$ cat src/rtl/mem_loader_pkg.sv
`default_nettype none
// ============================================================================
// Module      : mem_loader_pkg
// Description : Shared definitions for the byte-stream memory loader:
//               default parameter values, header field sizes, FSM state
//               encoding and the frame bounds-check helper.
// Revision    : 1.0 - initial release
// ============================================================================
package mem_loader_pkg;

  localparam int         MEM_DEPTH_DEFAULT = 3000;
  localparam logic [7:0] SYNC_BYTE_DEFAULT = 8'hA5;

  // Header field sizes, in bytes
  localparam int ADDR_BYTES = 4;
  localparam int LEN_BYTES  = 2;

  // Loader FSM state encoding
  typedef logic [2:0] state_t;
  localparam state_t ST_IDLE = 3'd0;
  localparam state_t ST_ADDR = 3'd1;
  localparam state_t ST_LEN  = 3'd2;
  localparam state_t ST_DATA = 3'd3;
  localparam state_t ST_CSUM = 3'd4;
  localparam state_t ST_FIN  = 3'd5;
  localparam state_t ST_FAIL = 3'd6;

  // True when [addr, addr+len) lies inside memory. Evaluated at 33 bits so
  // that a start address near 2^32 cannot wrap around and look in-range.
  function automatic logic frame_fits(input logic [31:0] addr,
                                      input logic [15:0] len,
                                      input int          depth);
    logic [32:0] w_end;
    w_end = {1'b0, addr} + {17'b0, len};
    return (w_end <= 33'(depth));
  endfunction

endpackage : mem_loader_pkg
`default_nettype wire

$ cat src/rtl/mem_loader.sv
`default_nettype none
// ============================================================================
// Module      : mem_loader
// Description : Receives framed bytes over a valid/ready stream and writes
//               the payload into unified memory while holding the CPU in
//               reset. Frame: SYNC, addr[4] (LSB first), len[2] (LSB first),
//               len data bytes, optional checksum byte.
// Config      : LOADER_CHECKSUM_EN - when defined, a trailing 8-bit
//               additive checksum byte is expected and verified.
// Ports       : CLOCK_50  - clock, rising edge
//               KEY0      - asynchronous active-low reset
//               in_valid / in_data / in_ready - byte stream handshake
//               mem_we / mem_addr / mem_wdata - byte write port
//               cpu_hold  - holds CPU in reset during a load
//               done / err - sticky completion / failure flags
// Revision    : 1.0 - initial release
// ============================================================================
module mem_loader
  import mem_loader_pkg::*;
#(
  parameter int         MEM_DEPTH = MEM_DEPTH_DEFAULT,
  parameter logic [7:0] SYNC_BYTE = SYNC_BYTE_DEFAULT
) (
  input  logic        CLOCK_50,
  input  logic        KEY0,
  input  logic        in_valid,
  input  logic [7:0]  in_data,
  output logic        in_ready,
  output logic        mem_we,
  output logic [31:0] mem_addr,
  output logic [7:0]  mem_wdata,
  output logic        cpu_hold,
  output logic        done,
  output logic        err
);

  localparam logic [2:0] c_addr_last = 3'(ADDR_BYTES - 1);
  localparam logic [2:0] c_len_last  = 3'(LEN_BYTES - 1);

  // Where the FSM goes once the payload is exhausted
`ifdef LOADER_CHECKSUM_EN
  localparam state_t c_after_data = ST_CSUM;
`else
  localparam state_t c_after_data = ST_FIN;
`endif

  state_t      r_state;
  logic [2:0]  r_cnt;
  logic [31:0] r_addr;
  logic [7:0]  r_len_lo;
  logic [15:0] r_rem;
  logic        r_mem_we;
  logic [31:0] r_mem_addr;
  logic [7:0]  r_mem_wdata;
  logic        r_cpu_hold;
  logic        r_done;
  logic        r_err;
`ifdef LOADER_CHECKSUM_EN
  logic [7:0]  r_sum;
`endif

  logic        w_fire;
  logic [15:0] w_len;

  // FIN and FAIL are single bookkeeping cycles; nothing is accepted there
  assign in_ready = (r_state != ST_FIN) && (r_state != ST_FAIL);
  assign w_fire   = in_valid && in_ready;
  // Full length as it will be once the current (MSB) byte is captured
  assign w_len    = {in_data, r_len_lo};

  always_ff @(posedge CLOCK_50 or negedge KEY0) begin
    if (!KEY0) begin
      r_state     <= ST_IDLE;
      r_cnt       <= 3'd0;
      r_addr      <= 32'd0;
      r_len_lo    <= 8'd0;
      r_rem       <= 16'd0;
      r_mem_we    <= 1'b0;
      r_mem_addr  <= 32'd0;
      r_mem_wdata <= 8'd0;
      r_cpu_hold  <= 1'b0;
      r_done      <= 1'b0;
      r_err       <= 1'b0;
`ifdef LOADER_CHECKSUM_EN
      r_sum       <= 8'd0;
`endif
    end else begin
      // Write strobe is a single-cycle pulse
      r_mem_we <= 1'b0;
      case (r_state)
        ST_IDLE: begin
          if (w_fire && (in_data == SYNC_BYTE)) begin
            r_done     <= 1'b0;
            r_err      <= 1'b0;
            r_cpu_hold <= 1'b1;
            r_cnt      <= 3'd0;
`ifdef LOADER_CHECKSUM_EN
            r_sum      <= 8'd0;
`endif
            r_state    <= ST_ADDR;
          end
        end
        ST_ADDR: begin
          if (w_fire) begin
            // LSB arrives first, so shift new bytes in from the top
            r_addr <= {in_data, r_addr[31:8]};
            if (r_cnt == c_addr_last) begin
              r_cnt   <= 3'd0;
              r_state <= ST_LEN;
            end else begin
              r_cnt <= r_cnt + 3'd1;
            end
          end
        end
        ST_LEN: begin
          if (w_fire) begin
            r_len_lo <= in_data;
            if (r_cnt == c_len_last) begin
              r_cnt <= 3'd0;
              r_rem <= w_len;
              if (!frame_fits(r_addr, w_len, MEM_DEPTH)) begin
                r_state <= ST_FAIL;
              end else if (w_len == 16'd0) begin
                r_state <= c_after_data;
              end else begin
                r_state <= ST_DATA;
              end
            end else begin
              r_cnt <= r_cnt + 3'd1;
            end
          end
        end
        ST_DATA: begin
          if (w_fire) begin
            r_mem_we    <= 1'b1;
            r_mem_addr  <= r_addr;
            r_mem_wdata <= in_data;
            r_addr      <= r_addr + 32'd1;
            r_rem       <= r_rem - 16'd1;
`ifdef LOADER_CHECKSUM_EN
            r_sum       <= r_sum + in_data;
`endif
            if (r_rem == 16'd1) begin
              r_state <= c_after_data;
            end
          end
        end
`ifdef LOADER_CHECKSUM_EN
        ST_CSUM: begin
          if (w_fire) begin
            r_state <= (in_data == r_sum) ? ST_FIN : ST_FAIL;
          end
        end
`endif
        ST_FIN: begin
          r_done     <= 1'b1;
          r_cpu_hold <= 1'b0;
          r_state    <= ST_IDLE;
        end
        ST_FAIL: begin
          // CPU stays held: memory contents are only partially loaded
          r_err   <= 1'b1;
          r_state <= ST_IDLE;
        end
        default: begin
          r_state <= ST_IDLE;
        end
      endcase
    end
  end

  assign mem_we    = r_mem_we;
  assign mem_addr  = r_mem_addr;
  assign mem_wdata = r_mem_wdata;
  assign cpu_hold  = r_cpu_hold;
  assign done      = r_done;
  assign err       = r_err;

endmodule : mem_loader
`default_nettype wire

$ cat config.mk
export PLATFORM = asap7
export DESIGN_NAME = mem_loader
export DESIGN_NICKNAME = d
export VERILOG_FILES = /design/src/rtl/mem_loader_pkg.sv /design/src/rtl/mem_loader.sv
export SDC_FILE = /design/constraint.sdc
export NUM_CORES = 1
export LEC_CHECK = 0
export BUFFER_PORTS_ARGS = -buffer_cell BUFx2_ASAP7_75t_R
export CAP_MARGIN = 25
export CORE_MARGIN = 1
export CORE_UTILIZATION = 55
export CORNER = BC
export DETAILED_ROUTE_END_ITERATION = 6
export PLACE_DENSITY = 0.75
export SYNTH_ARGS = -nofsm -noshare
export SYNTH_HDL_FRONTEND = slang
export SYNTH_SLANG_ARGS = --single-unit
$ cat constraint.sdc
# times in ps, capacitances in fF
create_clock -name CLOCK_50 -period 710 [get_ports CLOCK_50]
set_input_delay 71 -clock CLOCK_50 [delete_from_list [all_inputs] [get_ports CLOCK_50]]
set_output_delay 71 -clock CLOCK_50 [all_outputs]
set_load 3 [all_outputs]
==> results of run 1 <==
==> per-stage QoR <==
step	setup slack [ps]	instance area [sq um]	power, W	hold WS [ps]	instances
global placement	270.9	115.1	0.001155	37.98	1023
floorplan	340.3	112.6	0.001067	36.95	927
CTS	258.5	117.3	0.001289	38.94	1040
detailed placement	263.0	115.3	0.001162	38.50	1024
finish	261.1	117.3	0.001291	32.79	1040
global route	241.2	117.3	0.001335	36.21	1040
==> state kept, by name (all words and copies together), names as in the netlist <==
name,flops
mem_wdata,8
cpu_hold,1
err,1
r_rem,16
r_addr,32
r_cnt,3
r_state,3
r_len_lo,8
mem_we,1
done,1
mem_addr,32
==> cell families after synthesis <==
family / synth area share, %
compound gates: 28.80
xor+xnor: 4.754
fa+ha+maj: 0.4862
buf+inv: 8.616
flops: 37.22
other cells: 0.04051
simple gates: 20.08
==> layer usage <==
metal  global-route usage, %  wire [microns]  vias to the layer above
M7                         0               0                        -
M5                     2.292              48                        0
M4                     2.193             239                       62
M1                         -               -                     3003
M6                         0               0                        0
M2                     25.30             823                     4590
M3                     21.79            1153                      578
==> Yosys cell counts (2+ instances only) <==
cell type	count	area [sq um]
NOR3x1	3	0.4811
XNOR2x2	29	4.651
OA22x2	6	0.8748
NAND2x1	25	2.187
OR5x1	5	0.5832
OAI21x1	16	1.866
AO21x1	89	7.786
OR4x1	14	1.429
AND5x1	9	1.050
INVx1	101	4.418
AOI221x1	3	0.6124
MAJx2	4	0.5249
AO32x1	11	1.283
AND4x1	8	0.8165
AO221x1	5	0.7290
BUFx2	65	4.739
AND3x1	33	2.887
AND2x2	25	2.187
OA211x2	16	1.866
AOI22x1	15	2.187
XOR2x2	3	0.4811
AO222x2	2	0.3499
OA21x2	59	6.022
AO22x1	27	3.543
AOI21x1	13	1.516
OAI22x1	7	1.021
OR2x2	22	1.925
DFFASRHQNx1	106	40.18
AOI211x1	4	0.6998
NOR2x1	32	2.799
OR3x1	56	4.899
==> power breakdown <==
group | internal, W | leakage [nW] | switching, W
Combinational | 0.000358 | 46.4 | 0.000331
Clock | 0.0000494 | 1.41 | 0.0000819
Sequential | 0.000338 | 12.0 | 0.000132
==> layout make-up <==
| class | count | share of cell area, % |
|---|---|---|
| Tap cell | 102 | 2.535 |
| Timing Repair Buffer | 61 | 3.989 |
| Tie cell | 106 | 3.951 |
| Sequential cell | 106 | 34.24 |
| Multi-Input combinational cell | 548 | 49.81 |
| Clock inverter | 5 | 0.6213 |
| Clock buffer | 11 | 1.081 |
| Inverter | 101 | 3.765 |
==> final timing paths <==
kind	start	end	slack [ps]	cells after the start
max	r_state[1]	r_rem[5]	261	7
min	KEY0	mem_addr[0]	33	1
max reg2reg	r_state[1]	r_rem[5]	261	7
min reg2reg	done	done	39	1
max in group asynchronous	KEY0	r_addr[22]	559	2
min in group CLOCK_50	done	done	39	1
==> impl_metrics.json, run 1 <==
{
  "status": "complete, no violations",
  "critPathKind": "register to register",
  "multiInputGateArea_sq_um": 58.45,
  "slowest_delay_ps": 123,
  "relSlewSlack_pct": 39.05,
  "min_path_type": "input pin to asynchronous set/reset pin",
  "drive_above_1_share_pct": 26.65,
  "synth_cell_types": 40,
  "clock_path_buffers": 2,
  "timing.fmax_mhz": 2228,
  "cp-end-kind": "register",
  "syn_area_per_cell_sq_um": 0.1313,
  "syn2layout_area_growth_pct": 8.683,
  "grt_pass1_wl_mm": 3.610,
  "htree_levels": 3,
  "wl_per_cell_microns": 2.178,
  "peakVddDrop_uv": 2963,
  "vias": 8233,
  "fp.dieArea_sq_um": 256.3,
  "cp.required_ps": 749,
  "die_height_microns": 16.01,
  "ys.flop_type": "DFFASRHQNx1",
  "fin_nets": 944,
  "grt_max_degree": 73,
  "slew_violations": 0,
  "clock_skew_ps": 4.791,
  "remaining_drc_errors": 0,
  "grt_pass1_vias": 7279,
  "path_delay_family": "buffers and inverters",
  "firstDrtPassIters": 4,
  "post-route-period-util_pct": 63.22,
  "cts_tree": "done",
  "synth_cells": 822,
  "die_x_microns": 16.01,
  "cp_max_fo": 43,
  "synth_seq_area_share_pct": 37.22,
  "start_util_pct": 56.28,
  "slowest_stage": "DFFASRHQNx1",
  "postCtsSetupBuffers": 0,
  "core_area_sq_um": 191.8,
  "final_cell_mix": "DFFASRHQNx1, TIEHIx1, INVx1",
  "holdBufCountCts": 0,
  "worst_pin_slew_ps": 195.0,
  "path_clk_slew_ps": 25,
  "vias_per_cell": 7.916,
  "critPathMostFrequentCell": "INVx1",
  "place_congestion": 0.5721,
  "drt_wl_total_mm": 2.265,
  "n_antenna_cell": 0,
  "synth_warnings": 1,
  "setup_tns_ps": 0,
  "powerDensity_nw_per_um2": 11000,
  "register_area_sq_um": 40.18,
  "power_leakage_nw": 59.78,
  "dpl.hpwl_mm": 1.605,
  "cap_violations": 0,
  "cp.buffers_inverters": 3,
  "clock_latency_ps": 52,
  "grt.overflow.total": 0,
  "numCtsBuffers": 9,
  "fillers": 1094,
  "io_buffer_count": 55,
  "cp.arrival_ps": 487,
  "worstPathCellList": "INVx1 > NAND2x1 > INVx1 > BUFx3 > OAI21x1 > NOR2x1 > OAI22x1",
  "period_needed_ps": 448.9,
  "drtIter0Drc": 266,
  "synthArstFlopShare_pct": 100.0,
  "finalSetupViolCount": 0,
  "rsz0062_at_grt": "no",
  "syn_area_sq_um": 108.0,
  "ys_ff_latch": 106,
  "clock-sinks": 106,
  "hold_viol": 0,
  "critPathLaunchType": "register",
  "utilization_pct": 61.16,
  "grt_use_total_pct": 10.60,
  "rows": 51,
  "cts_root_buf": "BUFx4",
  "antenna_left": 0,
  "post_cts_resize_count": 0,
  "ios": 56
}
No activity file was read; power rests on OpenSTA's default activity.
==> run 2: changes to the inputs <==
--- a/config.mk
+++ b/config.mk
@@ -11,7 +11,7 @@
 export CORE_UTILIZATION = 55
 export CORNER = BC
 export DETAILED_ROUTE_END_ITERATION = 6
-export PLACE_DENSITY = 0.75
+export PLACE_DENSITY = 0.78
 export SYNTH_ARGS = -nofsm -noshare
 export SYNTH_HDL_FRONTEND = slang
 export SYNTH_SLANG_ARGS = --single-unit
==> constraint.sdc (replaced) <==
# times in ps, capacitances in fF
create_clock -name CLOCK_50 -period 400 [get_ports CLOCK_50]
set_input_delay 40 -clock CLOCK_50 [delete_from_list [all_inputs] [get_ports CLOCK_50]]
set_output_delay 40 -clock CLOCK_50 [all_outputs]
set_load 3 [all_outputs]
==> run 2 against run 1 <==
  * The flow now finishes with violations (slew limit)
  * Routed wire length rose by 2.3%
  * Sequential cell count did not move
  * Critical path depth rose by 1
  * Register-to-register slack got worse by 240 ps
  * Total power rose by 79%
  * Via count rose by 1.5%
  * Sequential share of layout area fell by 0.33 points
  * Fmax rose by 19%
  * Count of clock-buffer cells in the layout did not move
  * First-iteration DRC count fell by 17%
  * Clock power rose by 77%
==> impl_metrics.json, run 2 (synthesis results as in run 1) <==
{
  "status": "complete, but fails checks",
  "violations": "slew limit",
  "combPwrFrac_pct": 55.8,
  "timing.fmax_mhz": 2653,
  "period_needed_ps": 376.9,
  "setup_tns_ps": 0,
  "firstDrtPassIters": 4,
  "vias": 8355,
  "cap_violations": 0,
  "drive_above_1_share_pct": 27.73,
  "powerDensity_nw_per_um2": 19550,
  "worst_pin_slew_ps": 334.6,
  "final_cell_mix": "DFFASRHQNx1, TIEHIx1, INVx1",
  "drtIter0Drc": 220,
  "antenna_left": 0,
  "clock-sinks": 106,
  "hold_viol": 0,
  "cp_max_fo": 23,
  "die_x_microns": 16.01,
  "drt_wl_total_mm": 2.318,
  "place_congestion": 0.5836,
  "rsz0062_at_grt": "no",
  "peakVddDrop_uv": 5353,
  "core_area_sq_um": 191.8,
  "syn2layout_area_growth_pct": 9.750,
  "cts_tree": "done",
  "grt_max_degree": 107,
  "critPathLaunchType": "register",
  "rr_worst_depth": 8,
  "r2r_start": "r_state[0]",
  "cp-end-kind": "register",
  "clockPowerShare_pct": 10.0,
  "postCtsSetupBuffers": 0,
  "finalSetupViolCount": 0,
  "power_leakage_nw": 61.14,
  "cp.required_ps": 438,
  "grt_pass1_wl_mm": 3.666,
  "grt_use_total_pct": 10.85,
  "relSlewSlack_pct": -4.557,
  "clock_skew_ps": 6.724,
  "power_frac_seq_pct": 34.1,
  "r2r_setup_slack_ps": 23,
  "wl_per_cell_microns": 2.199,
  "cp.arrival_ps": 414,
  "clock_latency_ps": 54,
  "vias_per_cell": 7.927,
  "post-route-period-util_pct": 94.22,
  "die_height_microns": 16.01,
  "fp.dieArea_sq_um": 256.3,
  "io_buffer_count": 55,
  "path_clk_slew_ps": 29,
  "startpoint": "r_state[0]",
  "min_path_type": "input pin to asynchronous set/reset pin",
  "remaining_drc_errors": 0,
  "slew_violations": 26,
  "swShare_pct": 42.26,
  "holdBufCountCts": 0,
  "critPathKind": "register to register",
  "post_cts_resize_count": 0,
  "grt.overflow.total": 0,
  "fin_nets": 958,
  "p_int_w": 0.001337,
  "ios": 56,
  "n_antenna_cell": 0,
  "start_util_pct": 56.28,
  "switching_power_w": 0.0009787,
  "htree_levels": 3,
  "total_power_w": 0.002316,
  "numCtsBuffers": 9,
  "cts_root_buf": "BUFx4",
  "clock_path_buffers": 2,
  "dpl.hpwl_mm": 1.619,
  "rows": 51,
  "grt_pass1_vias": 7347,
  "reg2reg_to": "r_rem[0]",
  "crit_end": "r_rem[0]"
}
[run 2: layout make-up]
type,instances,area [sq um]
multi-input combinational,548,58.45
clock buffer,11,1.225
fill,1063,73.35
timing repair buffer,75,5.876
tie,106,4.636
tap,102,2.974
sequential,106,40.18
clock inverter,5,0.7290
inverter,101,4.418
[run 2: per-stage QoR]
stage	setup WS [ps]	hold slack (ps)	utilization, %	std cells	instance area (sq um)
global route	13.30	7.161	61.76	1054	118.5
CTS	31.08	9.878	61.76	1054	118.5
floorplan	30.28	23.10	-	927	112.6
detailed placement	35.88	39.35	60.75	1038	116.5
finish	23.11	2.782	61.76	1054	118.5
global placement	41.66	38.01	60.75	1038	116.5
[run 2: critical path: stages, from the launching register on]
cell and delay, ps:
DFFASRHQNx1 76, INVx1 37, AND3x1 22, NAND2x1 33
INVx1 63, OA21x2 52, OA211x2 43, AO21x1 18
AOI21x1 10
[run 2: worst min-delay path by stage]
stage	startpoint	to	slack (ps)	depth (start not counted)
finish	KEY0	r_len_lo[1]	3	2
CTS	in_data[1]	r_rem[9]	10	3
detailed placement	done	done	39	1
global placement	done	done	38	1
floorplan	KEY0	cpu_hold	23	0
global route	KEY0	r_len_lo[1]	7	2
[run 2: layer usage]
layer | up-vias | routed length (microns) | track usage (%)
M2 | 4619 | 817 | 26.37
M5 | 0 | 56 | 2.684
M6 | 0 | 0 | 0
M4 | 58 | 276 | 1.799
M7 | - | 0 | 0
M3 | 647 | 1167 | 22.02
M1 | 3031 | - | -
[run 2: power groups by stage]
stage | registers [W] | logic, W | clock network (W)
2_1_floorplan | 0.000720 | 0.00117 | 0
3_3_place_gp | 0.000797 | 0.00128 | 0
3_5_place_dp | 0.000798 | 0.00129 | 0
4_1_cts | 0.000786 | 0.00129 | 0.000234
5_1_grt | 0.000800 | 0.00135 | 0.000245
6_report | 0.000791 | 0.00129 | 0.000232
==> run 3: changes to the inputs <==
--- a/config.mk
+++ b/config.mk
@@ -6,12 +6,13 @@
 export NUM_CORES = 1
 export LEC_CHECK = 0
 export BUFFER_PORTS_ARGS = -buffer_cell BUFx2_ASAP7_75t_R
-export CAP_MARGIN = 25
+export CAP_MARGIN = 10
 export CORE_MARGIN = 1
 export CORE_UTILIZATION = 55
 export CORNER = BC
 export DETAILED_ROUTE_END_ITERATION = 6
 export PLACE_DENSITY = 0.78
+export RECOVER_POWER = 25
 export SYNTH_ARGS = -nofsm -noshare
 export SYNTH_HDL_FRONTEND = slang
 export SYNTH_SLANG_ARGS = --single-unit
==> run 3 against run 2 <==
  * Sequential cell count did not move
  * First-iteration DRC count rose by 11%
  * The flow finishes with violations (capacitance limit, slew limit)
  * Via count fell by 0.12%
  * Critical path depth did not move
  * Register-to-register slack improved by 2 ps
  * Clock skew fell by 0.14 ps
  * Largest power group unchanged
  * Non-clock buffer count did not move
  * Critical endpoint unchanged
  * Total power barely moved
==> impl_metrics.json, run 3 (synthesis results as in run 1) <==
{
  "status": "complete, but fails checks",
  "violations": "capacitance limit, slew limit",
  "use_m3_pct": 22.02,
  "clockPowerShare_pct": 10.0,
  "grt_use_total_pct": 10.85,
  "dr_wl_m4_microns": 275,
  "cts_tree": "done",
  "clock-sinks": 106,
  "critPathLaunchType": "register",
  "dpl.hpwl_mm": 1.619,
  "cp.arrival_ps": 413,
  "htree_levels": 3,
  "hold_viol": 0,
  "rsz0062_at_grt": "no",
  "clock_path_buffers": 2,
  "cap_violations": 1,
  "numCtsBuffers": 9,
  "io_buffer_count": 55,
  "postCtsSetupBuffers": 0,
  "use_m4_pct": 1.799,
  "slowest_delay_ps": 76,
  "remaining_drc_errors": 0,
  "grt_max_degree": 107,
  "path_clk_slew_ps": 28,
  "path_delay_family": "compound AO/OA/AOI/OAI gates",
  "worstPathCellList": "INVx1 > AND3x1 > NAND2x1 > INVx1 > OA21x2 > OA211x2 > AO21x1 > AOI21x1",
  "vias": 8345,
  "powerDensity_nw_per_um2": 19570,
  "post-route-period-util_pct": 93.81,
  "firstDrtPassIters": 4,
  "p_int_w": 0.001338,
  "syn2layout_area_growth_pct": 9.683,
  "peakVddDrop_uv": 5359,
  "post_cts_resize_count": 0,
  "min_path_type": "input pin to register",
  "grt_pass1_wl_mm": 3.666,
  "antenna_left": 0,
  "vias_per_cell": 7.917,
  "cp_max_fo": 23,
  "core_area_sq_um": 191.8,
  "drt_wl_total_mm": 2.322,
  "m2_usage_pct": 26.37,
  "fin_nets": 958,
  "grt_pass1_vias": 7347,
  "ios": 56,
  "swShare_pct": 42.28,
  "clock_skew_ps": 6.586,
  "place_congestion": 0.5836,
  "switching_power_w": 0.0009799,
  "dr_wl_m3_mm": 1.165,
  "finalHoldWorstSlack_ps": 11.61,
  "slowest_stage": "DFFASRHQNx1",
  "drive_above_1_share_pct": 27.73,
  "cp.required_ps": 438,
  "critPathMostFrequentCell": "INVx1",
  "period_needed_ps": 375.3,
  "critPathKind": "register to register",
  "cp-end-kind": "register",
  "slew_violations": 107,
  "fp.dieArea_sq_um": 256.3,
  "worst_pin_slew_ps": 427.9,
  "wl_per_cell_microns": 2.203,
  "timing.fmax_mhz": 2665,
  "combPwrFrac_pct": 55.8,
  "grt.overflow.total": 0,
  "drtIter0Drc": 245,
  "power_leakage_nw": 61.06,
  "final_cell_mix": "DFFASRHQNx1, TIEHIx1, INVx1",
  "die_x_microns": 16.01,
  "finalSetupViolCount": 0,
  "cp.buffers_inverters": 2,
  "rows": 51,
  "die_height_microns": 16.01,
  "relSlewSlack_pct": -33.72,
  "m2_length_microns": 825,
  "clock_latency_ps": 54,
  "start_util_pct": 56.28,
  "n_antenna_cell": 0,
  "holdBufCountCts": 0,
  "busiest_layer": "M2",
  "setup_tns_ps": 0,
  "power_frac_seq_pct": 34.1,
  "cts_root_buf": "BUFx4"
}
[run 3: cell count changes in the layout (fill, tap and decap cells not counted)]
cell,change
BUFx2,+1
BUFx6f,-1
[run 3: per-layer routing]
layer  share of wire, %  vias up
M7                    0        -
M5                  2.4        0
M4                   12       60
M3                   50      639
M2                   36     4615
M1                    -     3031
M6                    0        0
[run 3: final timing paths]
check                                start         end  slack, ps  depth (start not counted)
worst min-delay path            in_data[1]    r_rem[9]         12                          3
worst max-delay path            r_state[0]    r_rem[0]         25                          8
worst min register to register        done        done         39                          1
worst max register to register  r_state[0]    r_rem[0]         25                          8
min in group asynchronous             KEY0    r_rem[8]         55                          2
max in group asynchronous             KEY0  r_addr[10]        234                          2
[run 3: tightest hold or removal path, cell delays in order]
cell	delay [ps]
BUFx2	20
AOI21x1	11
OAI22x1	6
[run 3: per-stage QoR]
stage               instances  cell area (sq um)  setup WS, ps  util (%)  power [W]
finish                   1054              118.4         24.74     61.73   0.002318
global route             1054              118.4         13.30     61.73   0.002393
CTS                      1054              118.5         31.08     61.76   0.002310
detailed placement       1038              116.5         35.88     60.75   0.002084
global placement         1038              116.5         41.66     60.75   0.002073
floorplan                 927              112.6         30.28         -   0.001893
[run 3: final cells by class]
class | count | area [sq um]
inverter | 101 | 4.418
clock buffer | 11 | 1.225
tie | 106 | 4.636
sequential | 106 | 40.18
multi-input combinational | 548 | 58.45
tap | 102 | 2.974
timing repair buffer | 75 | 5.803
clock inverter | 5 | 0.7290
fill | 1064 | 73.42
[run 3: power by group through the flow]
stage          registers (W)  clock network (W)  logic [W]
2_1_floorplan       0.000720                  0    0.00117
3_3_place_gp        0.000797                  0    0.00128
3_5_place_dp        0.000798                  0    0.00129
4_1_cts             0.000786           0.000234    0.00129
5_1_grt             0.000802           0.000245    0.00135
6_report            0.000791           0.000233    0.00129
